The PDK used here is IHP SG13G2 with a modified .lib file: the timing, capacitance and power values were changed, while the .lef, .gds and wire RC files are unchanged. All results below are for the modified .lib, and differ from what the original PDK gives.

===== config.mk =====
export PLATFORM = ihp-sg13g2
export DESIGN_NAME = comp_arbiter_flat
export DESIGN_NICKNAME = d
export VERILOG_FILES = /design/src/rtl/comp_pkg.sv /design/src/rtl/comp_arbiter_if.sv /design/src/rtl/comp4b.sv /design/src/rtl/comp_arbiter.sv /design/src/flat_wrapper.sv
export SDC_FILE = /design/constraint.sdc
export NUM_CORES = 1
export LEC_CHECK = 0
export BUFFER_PORTS_ARGS = -buffer_cell sg13g2_buf_2
export CORE_MARGIN = 25
export CORE_UTILIZATION = 45
export CTS_CLUSTER_DIAMETER = 120
export CTS_CLUSTER_SIZE = 7
export DETAILED_ROUTE_END_ITERATION = 10
export LIB_FILES = /design/modified/sg13g2_stdcell_typ_1p20V_25C.lib
export PLACE_DENSITY = 0.69
export SKIP_CTS_REPAIR_TIMING = 1
export SLEW_MARGIN = 20
export SYNTH_ARGS = -nofsm -noshare
export SYNTH_HDL_FRONTEND = slang
export SYNTH_SLANG_ARGS = --single-unit

===== constraint.sdc =====
create_clock -name clk -period 1.2 [get_ports clk]
set_input_delay 0.3 -clock clk [delete_from_list [all_inputs] [get_ports clk]]
set_output_delay 0.3 -clock clk [all_outputs]
set_load 0.02 [all_outputs]

===== src/rtl/comp_pkg.sv =====
// comp_pkg: shared defaults and FSM state encoding for the comparator arbiter
package comp_pkg;
  localparam int WIDTH_DEF = 4;
  localparam int CNT_W_DEF = 8;
  typedef enum logic [1:0] {IDLE = 2'd0, CMP = 2'd1, HOLD = 2'd2} state_t;
endpackage


===== src/rtl/comp_arbiter_if.sv =====
// comp_arbiter_if: two requester operand handshakes plus the shared result handshake
interface comp_arbiter_if import comp_pkg::*; #(parameter int WIDTH = WIDTH_DEF);
  logic             req0_valid, req1_valid, req0_ready, req1_ready;
  logic [WIDTH-1:0] req0_a, req0_b, req1_a, req1_b;
  logic             resp_valid, resp_ready, resp_id, resp_l, resp_g, resp_e;
  modport slave (
    input  req0_valid, req0_a, req0_b, req1_valid, req1_a, req1_b, resp_ready,
    output req0_ready, req1_ready, resp_valid, resp_id, resp_l, resp_g, resp_e
  );
  modport master (
    output req0_valid, req0_a, req0_b, req1_valid, req1_a, req1_b, resp_ready,
    input  req0_ready, req1_ready, resp_valid, resp_id, resp_l, resp_g, resp_e
  );
endinterface


===== src/rtl/comp4b.sv =====
// comp4b: unsigned magnitude comparator producing less/greater/equal flags
module comp4b import comp_pkg::*; #(
  parameter int WIDTH = WIDTH_DEF
) (
  input  logic [WIDTH-1:0] a,
  input  logic [WIDTH-1:0] b,
  output logic             l,
  output logic             g,
  output logic             e
);
  assign l = a < b;
  assign g = a > b;
  assign e = a == b;
endmodule


===== src/rtl/comp_arbiter.sv =====
// comp_arbiter: round-robin arbiter feeding one shared comparator with a held, counted response
module comp_arbiter import comp_pkg::*; #(
  parameter int WIDTH = WIDTH_DEF,
  parameter int CNT_W = CNT_W_DEF
) (
  input  logic             clk,
  input  logic             rst,
  comp_arbiter_if.slave    bus,
  output logic [CNT_W-1:0] done_cnt
);
  state_t state, state_nx;
  logic last, gnt1, accept, hs, cap_id, cl, cg, ce;
  logic [WIDTH-1:0] cap_a, cap_b;
  comp4b #(.WIDTH(WIDTH)) u_cmp (.a(cap_a), .b(cap_b), .l(cl), .g(cg), .e(ce));
  always_comb gnt1 = bus.req1_valid && (!bus.req0_valid || !last);
  always_comb begin
    bus.req0_ready = !rst && state == IDLE && bus.req0_valid && !gnt1;
    bus.req1_ready = !rst && state == IDLE && gnt1;
    bus.resp_valid = state == HOLD;
  end
  always_comb begin
    accept   = bus.req0_ready || bus.req1_ready;
    hs       = bus.resp_valid && bus.resp_ready;
    state_nx = state == IDLE ? (accept ? CMP : IDLE) : state == CMP ? HOLD : (hs ? IDLE : HOLD);
  end
  always_ff @(posedge clk)
    if (rst) state <= IDLE;
    else state <= state_nx;
  always_ff @(posedge clk) begin
    if (rst) begin
      last         <= 1'b1;
      done_cnt     <= '0;
      cap_a        <= '0;
      cap_b        <= '0;
      cap_id       <= 1'b0;
      bus.resp_id  <= 1'b0;
      bus.resp_l   <= 1'b0;
      bus.resp_g   <= 1'b0;
      bus.resp_e   <= 1'b0;
    end else begin
      if (accept) begin
        cap_a  <= gnt1 ? bus.req1_a : bus.req0_a;
        cap_b  <= gnt1 ? bus.req1_b : bus.req0_b;
        cap_id <= gnt1;
      end
      if (state == CMP) begin
        bus.resp_id <= cap_id;
        bus.resp_l  <= cl;
        bus.resp_g  <= cg;
        bus.resp_e  <= ce;
      end
      if (hs) begin
        last <= bus.resp_id;
        if (!(&done_cnt)) done_cnt <= done_cnt + CNT_W'(1);
      end
    end
  end
endmodule


===== src/flat_wrapper.sv =====
// flat-port wrapper written by rule: the top's interface ports become plain ports
module comp_arbiter_flat import comp_pkg::*;
#(
  parameter int WIDTH = WIDTH_DEF,
  parameter int CNT_W = CNT_W_DEF
)
  (clk, rst, done_cnt, bus_req0_valid, bus_req0_a, bus_req0_b, bus_req1_valid, bus_req1_a, bus_req1_b, bus_resp_ready, bus_req0_ready, bus_req1_ready, bus_resp_valid, bus_resp_id, bus_resp_l, bus_resp_g, bus_resp_e);
  comp_arbiter_if #(.WIDTH(WIDTH)) bus_i ();
  input  logic clk;
  input  logic rst;
  output logic [CNT_W-1:0] done_cnt;
  input wire logic [$bits(bus_i.req0_valid)-1:0] bus_req0_valid;
  input wire logic [$bits(bus_i.req0_a)-1:0] bus_req0_a;
  input wire logic [$bits(bus_i.req0_b)-1:0] bus_req0_b;
  input wire logic [$bits(bus_i.req1_valid)-1:0] bus_req1_valid;
  input wire logic [$bits(bus_i.req1_a)-1:0] bus_req1_a;
  input wire logic [$bits(bus_i.req1_b)-1:0] bus_req1_b;
  input wire logic [$bits(bus_i.resp_ready)-1:0] bus_resp_ready;
  output wire logic [$bits(bus_i.req0_ready)-1:0] bus_req0_ready;
  output wire logic [$bits(bus_i.req1_ready)-1:0] bus_req1_ready;
  output wire logic [$bits(bus_i.resp_valid)-1:0] bus_resp_valid;
  output wire logic [$bits(bus_i.resp_id)-1:0] bus_resp_id;
  output wire logic [$bits(bus_i.resp_l)-1:0] bus_resp_l;
  output wire logic [$bits(bus_i.resp_g)-1:0] bus_resp_g;
  output wire logic [$bits(bus_i.resp_e)-1:0] bus_resp_e;
  assign bus_i.req0_valid = bus_req0_valid;
  assign bus_i.req0_a = bus_req0_a;
  assign bus_i.req0_b = bus_req0_b;
  assign bus_i.req1_valid = bus_req1_valid;
  assign bus_i.req1_a = bus_req1_a;
  assign bus_i.req1_b = bus_req1_b;
  assign bus_i.resp_ready = bus_resp_ready;
  assign bus_req0_ready = bus_i.req0_ready;
  assign bus_req1_ready = bus_i.req1_ready;
  assign bus_resp_valid = bus_i.resp_valid;
  assign bus_resp_id = bus_i.resp_id;
  assign bus_resp_l = bus_i.resp_l;
  assign bus_resp_g = bus_i.resp_g;
  assign bus_resp_e = bus_i.resp_e;
  comp_arbiter #(.WIDTH(WIDTH), .CNT_W(CNT_W)) u_core (.clk(clk), .rst(rst), .bus(bus_i), .done_cnt(done_cnt));
endmodule

===== ihp-sg13g2_excerpts/config.mk =====
# Excerpt of ihp-sg13g2/config.mk
# A value set with ?= is a default, which the design's own settings replace.
export DONT_USE_CELLS += \
sg13g2_lgcp_1 \
sg13g2_sighold \
sg13g2_slgcp_1 \
sg13g2_dfrbp_2
export CORE_MARGIN ?= 17.5
export PLACE_DENSITY ?= 0.65
export MIN_ROUTING_LAYER    ?= Metal2
export MAX_ROUTING_LAYER    ?= Metal5

===== ihp-sg13g2_excerpts/tech.lef =====
# Excerpt of ihp-sg13g2/lef/sg13g2_tech.lef
LAYER Metal1
  TYPE ROUTING ;
  DIRECTION HORIZONTAL ;
  PITCH 0.42 ;
  WIDTH 0.16 ;
END Metal1
LAYER Metal2
  TYPE ROUTING ;
  DIRECTION VERTICAL ;
  PITCH 0.48 ;
  WIDTH 0.20 ;
END Metal2
LAYER Metal3
  TYPE ROUTING ;
  DIRECTION HORIZONTAL ;
  PITCH 0.42 ;
  WIDTH 0.20 ;
END Metal3
LAYER Metal4
  TYPE ROUTING ;
  DIRECTION VERTICAL ;
  PITCH 0.48 ;
  WIDTH 0.20 ;
END Metal4
LAYER Metal5
  TYPE ROUTING ;
  DIRECTION HORIZONTAL ;
  PITCH 0.42 ;
  WIDTH 0.20 ;
END Metal5
# Excerpt of ihp-sg13g2/lef/sg13g2_stdcell.lef
SITE CoreSite
  CLASS CORE ;
  SIZE 0.48 BY 3.78 ;
END CoreSite

===== ihp-sg13g2_excerpts/setRC.tcl =====
# Excerpt of ihp-sg13g2/setRC.tcl
# kohm/um and pF/um, for estimates until the routed wires are extracted.
set_layer_rc -layer Metal2 -resistance 2.53519E-03 -capacitance 1.69121E-04
set_layer_rc -layer Metal3 -resistance 1.54329E-03 -capacitance 1.82832E-04
set_layer_rc -layer Metal4 -resistance 6.31424E-04 -capacitance 1.66454E-04
set_layer_rc -layer Metal5 -resistance 6.84051E-04 -capacitance 8.57431E-05
set_wire_rc -signal -resistance 2.07259E-03 -capacitance 1.73072E-04
set_wire_rc -clock -resistance 2.48603E-03 -capacitance 1.44812E-04

===== ihp-sg13g2_excerpts/modified/cells.lib =====
/* modified .lib (not the original values) */
/* Excerpt of the modified library that the flow read. It holds, for a selection of cell families,
   the type with the most instances after synthesis (run 1). It also covers part of the worst setup
   path after synthesis (run 1). Delay tables are given for some arcs of that path, cut to the rows
   and columns near its slews and loads. Further tables are examples, with their first few index
   points only. Other cells, attributes and tables are omitted. */
/* /design/modified/sg13g2_stdcell_typ_1p20V_25C.lib (modified) */
library (sg13g2_stdcell_typ_1p20V_25C) {
  delay_model : table_lookup;
  capacitive_load_unit (1,pf);
  leakage_power_unit : "1pW";
  time_unit : "1ns";
  voltage_unit : "1V";
  nom_voltage : 1.2;
  power_lut_template (POWER_7x7ds1) {
    variable_1 : input_transition_time;
    variable_2 : total_output_net_capacitance;
  }
  lu_table_template (TIMING_DELAY_7x7ds1) {
    variable_1 : input_net_transition;
    variable_2 : total_output_net_capacitance;
  }
  power_lut_template (passive_POWER_7x1ds1) {
    variable_1 : input_transition_time;
  }
  cell (sg13g2_a21oi_1) {
    area : 9.072;
    cell_leakage_power : 89.2921;
    pin (Y) {
      direction : "output";
      function : "!((A1*A2)+B1)";
      max_capacitance : 0.3;
      timing () {
        related_pin : "A1";
        timing_sense : negative_unate;
        timing_type : combinational;
        cell_rise (TIMING_DELAY_7x7ds1) {
          index_1 ("0.0186, 0.0966, 0.174");
          index_2 ("0.001, 0.0234");
          values ( \
            "0.0314298, 0.119731", \
            "0.048674, 0.141479", \
            "0.0581135, 0.159763" \
          );
        }
      }
      internal_power () {
        related_pin : "B1";
        rise_power (POWER_7x7ds1) {
          index_1 ("0.0186, 0.0966, 0.174");
          index_2 ("0.001, 0.0234, 0.039");
          values ( \
            "0.00143311, 0.00171904, 0.00169266", \
            "0.00139512, 0.00156001, 0.0015907", \
            "0.00149353, 0.00151109, 0.00154911" \
          );
        }
      }
    }
    pin (A1) {
      direction : "input";
      capacitance : 0.00277281;
    }
    pin (A2) {
      direction : "input";
      capacitance : 0.00280553;
    }
    pin (B1) {
      direction : "input";
      capacitance : 0.00264803;
    }
  }
  cell (sg13g2_and3_1) {
    area : 12.7008;
    cell_leakage_power : 109.996;
    pin (X) {
      direction : "output";
      function : "(A*B*C)";
      max_capacitance : 0.3;
      timing () {
        related_pin : "A";
        timing_sense : positive_unate;
        timing_type : combinational;
        cell_rise (TIMING_DELAY_7x7ds1) {
          index_1 ("0.0186, 0.0966");
          index_2 ("0.001, 0.0234");
          values ( \
            "0.0943954, 0.173783", \
            "0.127785, 0.207709" \
          );
        }
      }
    }
    pin (A) {
      direction : "input";
      capacitance : 0.00240893;
    }
    pin (B) {
      direction : "input";
      capacitance : 0.00238869;
    }
    pin (C) {
      direction : "input";
      capacitance : 0.00239636;
    }
  }
  cell (sg13g2_buf_1) {
    area : 7.2576;
    cell_leakage_power : 101.492;
    pin (X) {
      direction : "output";
      function : "A";
      max_capacitance : 0.3;
      timing () {
        related_pin : "A";
        timing_sense : positive_unate;
        timing_type : combinational;
        cell_rise (TIMING_DELAY_7x7ds1) {
          index_1 ("0.0186, 0.0966, 0.174");
          index_2 ("0.0234, 0.039, 0.0648");
          values ( \
            "0.118774, 0.163658, 0.237744", \
            "0.153705, 0.198661, 0.272631", \
            "0.175902, 0.220773, 0.294867" \
          );
        }
      }
    }
    pin (A) {
      direction : "input";
      capacitance : 0.00196915;
    }
  }
  cell (sg13g2_dfrbpq_1) {
    area : 48.9888;
    cell_leakage_power : 633.04;
    pin (Q) {
      direction : "output";
      function : "IQ";
      max_capacitance : 0.3;
      timing () {
        related_pin : "CLK";
        timing_sense : non_unate;
        timing_type : rising_edge;
        cell_rise (TIMING_DELAY_7x7ds1) {
          index_1 ("0.0186, 0.0966");
          index_2 ("0.001, 0.0234, 0.039");
          values ( \
            "0.0937872, 0.132934, 0.158923", \
            "0.11633, 0.155821, 0.18188" \
          );
        }
      }
    }
    pin (CLK) {
      direction : "input";
      capacitance : 0.00276968;
      internal_power () {
        rise_power (passive_POWER_7x1ds1) {
          index_1 ("0.0186, 0.0966, 0.174");
          values ( \
            "0.00629668, 0.00607648, 0.00609153" \
          );
        }
      }
    }
    pin (D) {
      direction : "input";
      capacitance : 0.00141962;
    }
    pin (RESET_B) {
      direction : "input";
      capacitance : 0.00508666;
    }
    ff (IQ,IQN) {
      clear : "RESET_B'";
      clocked_on : "CLK";
      next_state : "D";
    }
  }
  cell (sg13g2_inv_1) {
    area : 5.4432;
    cell_leakage_power : 48.5125;
    pin (Y) {
      direction : "output";
      function : "!(A)";
      max_capacitance : 0.3;
      timing () {
        related_pin : "A";
        timing_sense : negative_unate;
        timing_type : combinational;
        cell_rise (TIMING_DELAY_7x7ds1) {
          index_1 ("0.0186, 0.0966");
          index_2 ("0.001, 0.0234");
          values ( \
            "0.0141896, 0.0585789", \
            "0.027485, 0.0878915" \
          );
        }
      }
    }
    pin (A) {
      direction : "input";
      capacitance : 0.00212191;
    }
  }
  cell (sg13g2_mux2_1) {
    area : 18.144;
    cell_leakage_power : 298.07;
    pin (X) {
      direction : "output";
      function : "(!S*A0)+(S*A1)";
      max_capacitance : 0.3;
      timing () {
        related_pin : "A0";
        timing_sense : positive_unate;
        timing_type : combinational;
        cell_rise (TIMING_DELAY_7x7ds1) {
          index_1 ("0.0186, 0.0966, 0.174");
          index_2 ("0.001, 0.0234, 0.039");
          values ( \
            "0.0474351, 0.0898365, 0.116489", \
            "0.068758, 0.111359, 0.138069", \
            "0.083268, 0.126405, 0.153201" \
          );
        }
      }
    }
    pin (A0) {
      direction : "input";
      capacitance : 0.00244688;
    }
    pin (A1) {
      direction : "input";
      capacitance : 0.00253846;
    }
    pin (S) {
      direction : "input";
      capacitance : 0.00444427;
    }
  }
  cell (sg13g2_nand2_1) {
    area : 7.2576;
    cell_leakage_power : 72.3086;
    pin (Y) {
      direction : "output";
      function : "!(A*B)";
      max_capacitance : 0.3;
    }
    pin (A) {
      direction : "input";
      capacitance : 0.00210673;
    }
    pin (B) {
      direction : "input";
      capacitance : 0.00217403;
    }
  }
  cell (sg13g2_nand3_1) {
    area : 9.072;
    pin (Y) {
      direction : "output";
      function : "!(A*B*C)";
      max_capacitance : 0.3;
      timing () {
        related_pin : "A";
        timing_sense : negative_unate;
        timing_type : combinational;
        cell_fall (TIMING_DELAY_7x7ds1) {
          index_1 ("0.0966, 0.174");
          index_2 ("0.001, 0.0234, 0.039");
          values ( \
            "0.067338, 0.210569, 0.301354", \
            "0.0830642, 0.244759, 0.337341" \
          );
        }
      }
    }
    pin (A) {
      direction : "input";
      capacitance : 0.00210223;
    }
    pin (B) {
      direction : "input";
      capacitance : 0.00219693;
    }
    pin (C) {
      direction : "input";
      capacitance : 0.00217479;
    }
  }
  cell (sg13g2_nor2_1) {
    area : 7.2576;
    pin (Y) {
      direction : "output";
      function : "!(A+B)";
      max_capacitance : 0.3;
      timing () {
        related_pin : "B";
        timing_sense : negative_unate;
        timing_type : combinational;
        cell_rise (TIMING_DELAY_7x7ds1) {
          index_1 ("0.0186, 0.0966");
          index_2 ("0.001, 0.0234, 0.039");
          values ( \
            "0.0361526, 0.171242, 0.263137", \
            "0.0594847, 0.207252, 0.299249" \
          );
        }
      }
    }
    pin (A) {
      direction : "input";
      capacitance : 0.00307109;
    }
    pin (B) {
      direction : "input";
      capacitance : 0.00294825;
    }
  }
  cell (sg13g2_nor3_1) {
    area : 9.072;
    cell_leakage_power : 63.7063;
    pin (Y) {
      direction : "output";
      function : "!(A+B+C)";
      max_capacitance : 0.3;
      internal_power () {
        related_pin : "C";
        rise_power (POWER_7x7ds1) {
          index_1 ("0.0186, 0.0966, 0.174");
          index_2 ("0.001, 0.0234, 0.039");
          values ( \
            "0.00270408, 0.00300153, 0.00299567", \
            "0.00258119, 0.00280624, 0.00281997", \
            "0.0026884, 0.00275547, 0.00276973" \
          );
        }
      }
    }
    pin (A) {
      direction : "input";
      capacitance : 0.00304109;
    }
    pin (B) {
      direction : "input";
      capacitance : 0.00305248;
    }
    pin (C) {
      direction : "input";
      capacitance : 0.00292775;
    }
  }
  cell (sg13g2_o21ai_1) {
    area : 9.072;
    cell_leakage_power : 86.1152;
    pin (Y) {
      direction : "output";
      function : "!((A1+A2)*B1)";
      max_capacitance : 0.3;
      timing () {
        related_pin : "A1";
        timing_sense : negative_unate;
        timing_type : combinational;
        cell_rise (TIMING_DELAY_7x7ds1) {
          index_1 ("0.0186, 0.0966, 0.174");
          index_2 ("0.001, 0.0234");
          values ( \
            "0.0394365, 0.13194", \
            "0.0562555, 0.151059", \
            "0.0671916, 0.167421" \
          );
        }
      }
    }
    pin (A1) {
      direction : "input";
      capacitance : 0.0034727;
    }
    pin (A2) {
      direction : "input";
      capacitance : 0.00344082;
    }
    pin (B1) {
      direction : "input";
      capacitance : 0.00330592;
    }
  }
  cell (sg13g2_or2_1) {
    area : 9.072;
    cell_leakage_power : 153.959;
    pin (X) {
      direction : "output";
      function : "(A+B)";
      max_capacitance : 0.3;
      timing () {
        related_pin : "A";
        timing_sense : positive_unate;
        timing_type : combinational;
        cell_rise (TIMING_DELAY_7x7ds1) {
          index_1 ("0.0186, 0.0966");
          index_2 ("0.001, 0.0234");
          values ( \
            "0.03382, 0.0734046", \
            "0.0561182, 0.0960168" \
          );
        }
      }
    }
    pin (A) {
      direction : "input";
      capacitance : 0.00204906;
    }
    pin (B) {
      direction : "input";
      capacitance : 0.00190661;
    }
  }
  cell (sg13g2_tiehi) {
    area : 7.2576;
    cell_leakage_power : 63.8727;
    pin (L_HI) {
      direction : "output";
      function : "1";
    }
  }
  cell (sg13g2_xnor2_1) {
    area : 14.5152;
    cell_leakage_power : 270.726;
    pin (Y) {
      direction : "output";
      function : "!(A^B)";
      max_capacitance : 0.3;
      timing () {
        related_pin : "A";
        timing_sense : non_unate;
        timing_type : combinational;
        cell_rise (TIMING_DELAY_7x7ds1) {
          index_1 ("0.0186, 0.0966");
          index_2 ("0.001, 0.0234, 0.039");
          values ( \
            "0.0533082, 0.182687, 0.27082", \
            "0.080299, 0.214211, 0.302701" \
          );
        }
      }
    }
    pin (A) {
      direction : "input";
      capacitance : 0.00404769;
    }
    pin (B) {
      direction : "input";
      capacitance : 0.00366358;
    }
  }
}

# results with the modified .lib
# ---- Cells and area after synthesis (run 1), for the excerpt's cell types
# lib_cell n total_area_um2
set synth_cell_usage {}
lappend synth_cell_usage {dfrbpq_1 24 1175.7}
lappend synth_cell_usage {nor3_1 23 208.7}
lappend synth_cell_usage {a21oi_1 16 145.2}
lappend synth_cell_usage {nor2_1 16 116.1}
lappend synth_cell_usage {inv_1 14 76.2}
lappend synth_cell_usage {and3_1 11 139.7}
lappend synth_cell_usage {nand2_1 7 50.8}
lappend synth_cell_usage {o21ai_1 5 45.4}
lappend synth_cell_usage {buf_1 5 36.3}
lappend synth_cell_usage {xnor2_1 4 58.1}
lappend synth_cell_usage {nand3_1 4 36.3}
lappend synth_cell_usage {mux2_1 2 36.3}
lappend synth_cell_usage {or2_1 2 18.1}
lappend synth_cell_usage {tiehi 1 7.3}
lappend synth_cell_usage {{other types (13)} 30 348.4}
lappend synth_cell_usage {total 164 2498.4}

# ---- Worst setup path after synthesis (run 1), arc by arc
# Ideal clock, no wire load.
dict set report synth_path_start {
  path_kind {input-to-output}
  input_arrival_ns 0.3000
}
# lib_cell arc edges in_slew_ns output_load_pF cell_delay_ns
set synth_arcs {}
lappend synth_arcs {buf_1 {A to X} {rise to rise} 0.0000 0.0242 0.1128}
lappend synth_arcs {buf_1 {A to X} {rise to rise} 0.1101 0.0262 0.1658}
lappend synth_arcs {nand3_1 {A to Y} {rise to fall} 0.1190 0.0057 0.1029}
lappend synth_arcs {nor2_1 {B to Y} {fall to rise} 0.0840 0.0200 0.1793}
dict set report synth_path_end {
  arrival_ns 0.8608
  required_time_ns 0.9000
  slack_ns 0.0392
}

# results with the modified .lib
==> flow_summary.toml, run 1 <==
[synth]
synth-xor-area-share_pct = 2.32
synth-simple-area-share_pct = 33.6
synth_area_sq_um = 2500
ys_warn_count = 1
syn_inst = 164
synth_comb_area_leader = "simple AND/OR/NAND/NOR gates"
muxShareOfSynthArea_pct = 1.45
synth-seq-cells = 24
synth_compound_area_share_pct = 8.79
syn_area_per_cell_sq_um = 15.2
synth.distinct_cells = 27
ys_seq_area_share_pct = 47.1

[place]
place_area_sq_um = 2990
placed_cells = 226
io_buffers = 35
dp_hpwl_mm = 4.09
place_congestion = 0.533
place_ws_ns = 0.0954

[critical_path]
path_common_cell = "buf_2"
worstSetupStartpointType = "input port"
slowest_delay_ns = 0.13
reg2reg_slack_ns = 0.34
critPathCaptureType = "primary output"
path_max_fanout = 4
worstPathArrival_ns = 0.80
crit_chain = "buf_2 -> nand2_1 -> nand3_1 -> nor2_1 -> buf_2"
required_ns = 0.90
crit_type = "in2out"
cpMaxStageDelayCell = "nand3_1"

[floorplanning]
fp.dieW_um = 125
ios = 36
dieArea_sq_um = 15500
num_rows = 19
die_h_um = 125
initial_utilization_pct = 47.1
core_area_sq_um = 5310
n_tap_cell = 0

[power_and_ir_drop]
pwr-share-clk_pct = 25.9
combPwrFrac_pct = 16.2
power_switching_mw = 0.298
power.leakage_nw = 162
seqPwrFrac_pct = 57.9
p_per_area_nw_per_um2 = 377
internal_power_mw = 0.856
vdd_drop_max_mv = 1.87
p_total_mw = 1.15
swShare_pct = 25.8

[routing]
dr.pass1.iters = 4
drc = 0
ant_nets = 0
wl_metal2_mm = 2.81
wire_per_inst_um = 21.8
routed_wl_mm = 5.03
dr_total_vias = 1270
routed-wl-metal3_mm = 2.19
viasPerCell = 5.50
drt_first_iter_violations = 74
route.metal4.wl_um = 31

[timing]
slew_headroom_pct = 92.4
drv_fanout = 0
worst_pin_slew_ns = 0.189
post-route-min-period_ns = 1.10
fin_skew_ns = 0.00131
hold_viol_final = 0
post-route-period-util_pct = 91.6
finalSetupViolCount = 0
setup_tns_ns = 0
setup_ws_ns = 0.100
max_freq_ghz = 0.909
report.final.slew_viol_count = 0
rsz0062_at_grt = "no"

[clock_network]
cts_max_path_buffers = 2
clk_latency_ns = 0.20
tritoncts_num_sinks = 24
root_buffer = "buf_4"
cts_tree = "done"
cts_buffers = 5
h-tree-depth = 2
clkTransAtPathRegs_ns = 0.04

[outcome]
status = "completed"

[finish]
stdcell_count = 231
finalInstanceArea_sq_um = 3060
area_delta_synth_final_pct = 22.6
antenna_cells = 0
nNetsFinal = 254
layout-drive-gt1-share_pct = 19.0

[grt]
grt-ovfl-total = 0
grt_pass1_wl_mm = 8.28
antenna_found_initial = 0
grt_pass1_vias = 1323
grt_max_degree = 9
grt.total_usage_pct = 4.77

[worst_hold_path]
hp-class = "reg2reg"

[flow_run]
maxCapViolCount = 0
registers in the layout (all words and copies together), names as in the netlist:
name	count
u_core.bus.resp_id	1
u_core.cap_b	4
u_core.bus.resp_l	1
u_core.bus.resp_g	1
u_core.bus.resp_e	1
u_core.done_cnt	8
u_core.cap_a	4
u_core.last	1
u_core.cap_id	1
u_core.state	2
synth_stat cells (all sizes together):
cell type	number	area, sq um
a21oi	16	145
a221oi	2	29.0
and2	1	9.07
and3	11	140
and4	2	29.0
buf	8	79.8
dfrbpq	24	1180
inv	15	83.5
mux2	2	36.3
nand2	7	50.8
nand2b	6	54.4
nand3	4	36.3
nand3b	3	38.1
nand4	1	10.9
nor2	17	127
nor2b	7	63.5
nor3	24	225
nor4	1	21.8
o21ai	5	45.4
or2	2	18.1
or4	1	14.5
tiehi	1	7.26
xnor2	4	58.1
power by group through the flow:
stage               sequential, mW  clock, mW  combinational (mW)
floorplan                    0.677          0               0.121
global placement             0.675          0               0.180
detailed placement           0.676          0               0.185
CTS                          0.668      0.310               0.186
global route                 0.672      0.346               0.214
finish                       0.668      0.299               0.187
metal layers:
layer / vias to the layer above / track usage [%] / share of wire, %
Metal5: - / 0 / 0
Metal4: 0 / 0 / 0.62
Metal3: 8 / 7.52 / 43
Metal2: 575 / 12.1 / 56
Metal1: 687 / - / -
placed cells by master (no fill, tap or decap), types with 6 or more instances in the layout:
cell type and instances:
a21oi_1 16, and3_1 11, buf_1 12, buf_2 35
dfrbpq_1 24, inv_1 14, nand2_1 7, nand2b_1 6
nor2_1 16, nor2b_1 7, nor3_1 23, tiehi 24
per-stage QoR:
stage | util, % | hold slack (ns)
floorplan | - | 0.172
CTS | 57.7 | 0.189
global route | 57.7 | 0.205
finish | 57.7 | 0.189
detailed placement | 56.3 | 0.180
global placement | 56.3 | 0.174
final timing paths:
check | start | endpoint | depth (start not counted)
hold / removal | u_core.bus.resp_g$_SDFFE_PP0P_ | u_core.bus.resp_g$_SDFFE_PP0P_ | 2
setup reg to reg | u_core.state[1]$_SDFF_PP0_ | u_core.cap_b[2]$_SDFFE_PP0P_ | 5
hold reg to reg | u_core.bus.resp_g$_SDFFE_PP0P_ | u_core.bus.resp_g$_SDFFE_PP0P_ | 2
setup / recovery | bus_req0_valid | bus_req1_ready | 5
kinds of logic after synthesis:
group	Yosys count
compound gates	23
xor+xnor	4
buf+inv	23
flops	24
mux	2
other cells	1
simple gates	87
worst max-delay path: cells and delay by family:
family	cells	cell delay, ns
buffers and inverters	2	0.20
AND/OR/NAND/NOR	3	0.31
layout make-up:
class	count	area [sq um]
inverters	15	83.5
tie cells	24	174
flip-flops and latches	24	1180
clock buffers	5	72.6
repair buffers	47	405
multi-input cells	116	1150
fillers	308	2250
(Power assumes the default switching activity.)
==> inputs of run 2 (changes only) <==
--- a/config.mk
+++ b/config.mk
@@ -5,6 +5,7 @@
 export SDC_FILE = /design/constraint.sdc
 export NUM_CORES = 1
 export LEC_CHECK = 0
+export ABC_AREA = 1
 export BUFFER_PORTS_ARGS = -buffer_cell sg13g2_buf_2
 export CORE_MARGIN = 25
 export CORE_UTILIZATION = 45
@@ -12,7 +13,7 @@
 export CTS_CLUSTER_SIZE = 7
 export DETAILED_ROUTE_END_ITERATION = 10
 export LIB_FILES = /design/modified/sg13g2_stdcell_typ_1p20V_25C.lib
-export PLACE_DENSITY = 0.69
+export PLACE_DENSITY = 0.7
 export SKIP_CTS_REPAIR_TIMING = 1
 export SLEW_MARGIN = 20
 export SYNTH_ARGS = -nofsm -noshare
# results with the modified .lib
==> flow_summary.toml, run 2 <==
[finish]
antenna_cells = 0
n_fill_cell = 284
utilization_pct = 60.3
layout-drive-gt1-share_pct = 22.0
area_delta_synth_final_pct = 24.5
regMostFlops = "u_core.done_cnt"
reg_top3 = "u_core.done_cnt x8, u_core.cap_a x4, u_core.cap_b x4"
largest_reg_flops = 8
multi_input_area_sq_um = 1010
most-common-layout-cells = "buf_2, a21oi_1, dfrbpq_1, tiehi, o21ai_1"
nNetsFinal = 250
layout_commonest_cell = "buf_2"
ff_latch_area_sq_um = 1180

[clock_network]
clkTransAtPathRegs_ns = 0.05
h-tree-depth = 2
clk_latency_ns = 0.20
cts_buffers = 5
cts_tree = "done"
cts_max_path_buffers = 2
root_buffer = "buf_4"
tritoncts_num_sinks = 24

[synth]
syn_inst = 161
synth-seq-cells = 24
synth_area_leaders = "dfrbpq_1, a21oi_1, o21ai_1"
ys_warn_count = 1
syn_area_per_cell_sq_um = 14.7
synth_top_area_share_pct = 49.8
netlist_top_cells_count = "a21oi_1, dfrbpq_1, o21ai_1"
synth.most_common_cell = "a21oi_1"
synth_area_sq_um = 2360
ys_dominant_reg_cell = "dfrbpq_1"
synth_largest_area_cell = "dfrbpq_1"
synth.distinct_cells = 23
ys_seq_area_share_pct = 49.8

[critical_path]
critPathCaptureType = "primary output"
required_ns = 0.90
worstSetupStartpointType = "input port"
path_max_fanout = 6
crit_type = "in2out"
worstPathArrival_ns = 0.73

[outcome]
status = "completed"

[floorplanning]
dieArea_sq_um = 15000
initial_utilization_pct = 48.5
n_tap_cell = 0
die_h_um = 122
ios = 36
num_rows = 18
core_area_sq_um = 4870
fp.dieW_um = 122

[timing]
setup_tns_ns = 0
post-route-period-util_pct = 86.2
rsz0062_at_grt = "no"
report.final.slew_viol_count = 0
slew_headroom_pct = 89.3
hold_viol_final = 0
worst_pin_slew_ns = 0.268
drv_fanout = 0
hold-worst-slack_ns = 0.172
max_freq_ghz = 0.967
finalSetupViolCount = 0
post-route-min-period_ns = 1.03
fin_skew_ns = 0.00566

[power_and_ir_drop]
p_per_area_nw_per_um2 = 395
p_total_mw = 1.16
vdd_drop_max_mv = 5.25
power.leakage_nw = 139

[place]
dp_hpwl_mm = 3.94
io_buffers = 35
place_congestion = 0.500

[grt]
grt.total_usage_pct = 4.47
grt-ovfl-total = 0
grt_max_degree = 9
antenna_found_initial = 0
grt_pass1_wl_mm = 7.38
grt_pass1_vias = 1173

[routing]
viasPerCell = 5.31
drc = 0
dr_total_vias = 1205
wire_per_inst_um = 20.9
ant_nets = 0
dr.pass1.iters = 4
routed_wl_mm = 4.74
drt_first_iter_violations = 63

[flow_run]
maxCapViolCount = 0

[worst_hold_path]
hp-class = "reg2reg"
## run 2: cell count changes after synthesis, sizes merged, moves of 3 or more
cell    delta
nor2b      +3
nand3b     -3
buf        -4
nor2      -10
and3      -11
a21oi     +18
nor3      -23
inv        +9
o21ai     +18
nand2b     -3
nand3      +6
nand2      +5
## run 2: worst max-delay path, stage by stage
cell and delay (ns):
buf_2 0.08, inv_1 0.07, nand2_1 0.07, inv_1 0.03, nand3_1 0.06, inv_1 0.02, buf_2 0.10
## run 2: routing by layer
layer | routed length (um) | track usage, % | part of all wire (%)
Metal5 | 0 | 0 | 0
Metal4 | 129 | 0 | 2.7
Metal3 | 2020 | 6.93 | 43
Metal2 | 2590 | 11.5 | 55
## run 2: area by class of cell
class | count | area share [%]
Multi-Input combinational cell | 108 | 34.4
Timing Repair Buffer | 42 | 12.5
Sequential cell | 24 | 40.0
Clock buffer | 5 | 2.47
Inverter | 24 | 4.57
Tie cell | 24 | 5.93
## run 2: logic make-up (layout without fill, tap and decap cells)
family | after synthesis | after routing | share of synthesized area [%]
DFF | 24 | 24 | 49.8
other | 1 | 24 | 0.308
buffers and inverters | 28 | 71 | 7.00
AOI/OAI and AO/OA | 57 | 57 | 22.4
xor gates and xnor gates | 5 | 5 | 3.08
and+or+nand+nor | 46 | 46 | 17.4
## run 2: where the power goes
part / total, mW / switching [mW] / internal, mW
Combinational: 0.187 / 0.119 / 0.0677
Clock: 0.301 / 0.169 / 0.132
Sequential: 0.672 / 0.0214 / 0.651
## run 2: worst paths after layout
path | from | end | slack [ns] | cells past startpoint
setup / recovery | rst | bus_req0_ready | 0.17 | 7
hold / removal | u_core.cap_id$_SDFFE_PP0P_ | u_core.bus.resp_id$_SDFFE_PP0P_ | 0.17 | 2
setup reg to reg | u_core.done_cnt[0]$_SDFFE_PP0P_ | u_core.done_cnt[0]$_SDFFE_PP0P_ | 0.34 | 6
hold reg to reg | u_core.cap_id$_SDFFE_PP0P_ | u_core.bus.resp_id$_SDFFE_PP0P_ | 0.17 | 2
## run 2: stage by stage
| step | cell area (sq um) | std cells | worst slack (ns) |
|---|---|---|---|
| 2_1_floorplan | 2530 | 184 | 0.298 |
| 5_1_grt | 2940 | 227 | 0.110 |
| 6_report | 2940 | 227 | 0.166 |
| 3_3_place_gp | 2860 | 222 | 0.192 |
| 3_5_place_dp | 2860 | 222 | 0.171 |
| 4_1_cts | 2940 | 227 | 0.168 |
==> inputs of run 3 (changes only) <==
--- a/config.mk
+++ b/config.mk
@@ -7,12 +7,12 @@
 export LEC_CHECK = 0
 export ABC_AREA = 1
 export BUFFER_PORTS_ARGS = -buffer_cell sg13g2_buf_2
-export CORE_MARGIN = 25
 export CORE_UTILIZATION = 45
 export CTS_CLUSTER_DIAMETER = 120
 export CTS_CLUSTER_SIZE = 7
 export DETAILED_ROUTE_END_ITERATION = 10
 export LIB_FILES = /design/modified/sg13g2_stdcell_typ_1p20V_25C.lib
+export MAX_ROUTING_LAYER = Metal4
 export PLACE_DENSITY = 0.7
 export SKIP_CTS_REPAIR_TIMING = 1
 export SLEW_MARGIN = 20
# results with the modified .lib
==> flow_summary.toml, run 3 (synthesis gave the netlist of run 2 again) <==
[outcome]
status = "completed"

[finish]
regMostFlops = "u_core.done_cnt"
multi_input_area_sq_um = 1010
reg_top3 = "u_core.done_cnt x8, u_core.cap_a x4, u_core.cap_b x4"
largest_reg_flops = 8
nNetsFinal = 249
layout-drive-gt1-share_pct = 22.1
most-common-layout-cells = "buf_2, a21oi_1, dfrbpq_1, tiehi, o21ai_1"
layout_commonest_cell = "buf_2"
area_delta_synth_final_pct = 24.2
n_fill_cell = 294
ff_latch_area_sq_um = 1180
utilization_pct = 59.8
antenna_cells = 0

[floorplanning]
fp.dieW_um = 107
n_tap_cell = 0
dieArea_sq_um = 11500
core_area_sq_um = 4900
ios = 36
num_rows = 18
initial_utilization_pct = 48.1
die_h_um = 107

[timing]
rsz0062_at_grt = "no"
setup_tns_ns = 0
hold_viol_final = 0
max_freq_ghz = 0.965
drv_fanout = 0
post-route-period-util_pct = 86.3
setup_ws_ns = 0.164
finalSetupViolCount = 0
report.final.slew_viol_count = 0
slew_headroom_pct = 89.9
fin_skew_ns = 0.00206
worst_pin_slew_ns = 0.252
post-route-min-period_ns = 1.04

[routing]
drt_first_iter_violations = 55
routed_wl_mm = 4.30
ant_nets = 0
drc = 0
viasPerCell = 5.22
dr_total_vias = 1180
wire_per_inst_um = 19.0
dr.pass1.iters = 4

[grt]
antenna_found_initial = 0
grtUsagemetal2_pct = 13.6
grt-ovfl-total = 0
grt_pass1_vias = 1204
grt_use_metal3_pct = 8.79
grt.total_usage_pct = 7.60
top_usage_layer = "Metal2"
grt_max_degree = 9
grt_pass1_wl_mm = 6.83
grt_util_metal4_pct = 0

[critical_path]
slowest_delay_ns = 0.12
worstPathArrival_ns = 0.74
required_ns = 0.90
worstSetupStartpointType = "input port"
critPathCaptureType = "primary output"
crit_type = "in2out"
crit_chain = "buf_2 -> inv_1 -> nand2_1 -> nor2_1 -> buf_2"
path_common_cell = "buf_2"
cpMaxStageDelayCell = "buf_2"
path_max_fanout = 6

[power_and_ir_drop]
p_per_area_nw_per_um2 = 392
vdd_drop_max_mv = 3.77
power.leakage_nw = 142
p_total_mw = 1.15

[clock_network]
cts_buffers = 5
h-tree-depth = 2
root_buffer = "buf_4"
cts_max_path_buffers = 2
cts_tree = "done"
clkTransAtPathRegs_ns = 0.04
clk_latency_ns = 0.19
tritoncts_num_sinks = 24

[flow_run]
maxCapViolCount = 0

[place]
io_buffers = 35
place_congestion = 0.605
dp_hpwl_mm = 3.56
place_ws_ns = 0.145

[worst_hold_path]
hp-class = "reg2reg"
## run 3: layout make-up
type / instances / area share, %
Multi-Input combinational cell: 108 / 34.5
Timing Repair Buffer: 41 / 12.3
Tie cell: 24 / 5.95
Clock buffer: 5 / 2.48
Inverter: 24 / 4.58
Sequential cell: 24 / 40.1
## run 3: per-layer routing
| layer | wire, um | vias to the layer above |
|---|---|---|
| Metal2 | 2390 | 517 |
| Metal3 | 1890 | 4 |
| Metal1 | - | 659 |
| Metal4 | 13 | 0 |
| Metal5 | 0 | - |
## run 3: critical path: cells and delay by family
kind	cells	cell delay, ns
buf+inv	3	0.27
simple gates	2	0.17
## run 3: worst paths after layout
path,startpoint,to,slack [ns],cells past startpoint
hold reg to reg,u_core.cap_id$_SDFFE_PP0P_,u_core.bus.resp_id$_SDFFE_PP0P_,0.17,2
hold / removal,u_core.cap_id$_SDFFE_PP0P_,u_core.bus.resp_id$_SDFFE_PP0P_,0.17,2
setup reg to reg,u_core.done_cnt[1]$_SDFFE_PP0P_,u_core.done_cnt[5]$_SDFFE_PP0P_,0.40,6
setup / recovery,rst,bus_req1_ready,0.16,5
## run 3: per-stage QoR
step | instance area (sq um) | std cells | hold WS (ns)
2_1_floorplan | 2530 | 184 | 0.157
3_3_place_gp | 2860 | 221 | 0.164
3_5_place_dp | 2860 | 221 | 0.163
4_1_cts | 2930 | 226 | 0.172
5_1_grt | 2930 | 226 | 0.191
6_report | 2930 | 226 | 0.169
## run 3: power by group
group | switching, mW | internal, mW
Clock | 0.158 | 0.132
Combinational | 0.117 | 0.0669
Sequential | 0.0216 | 0.651
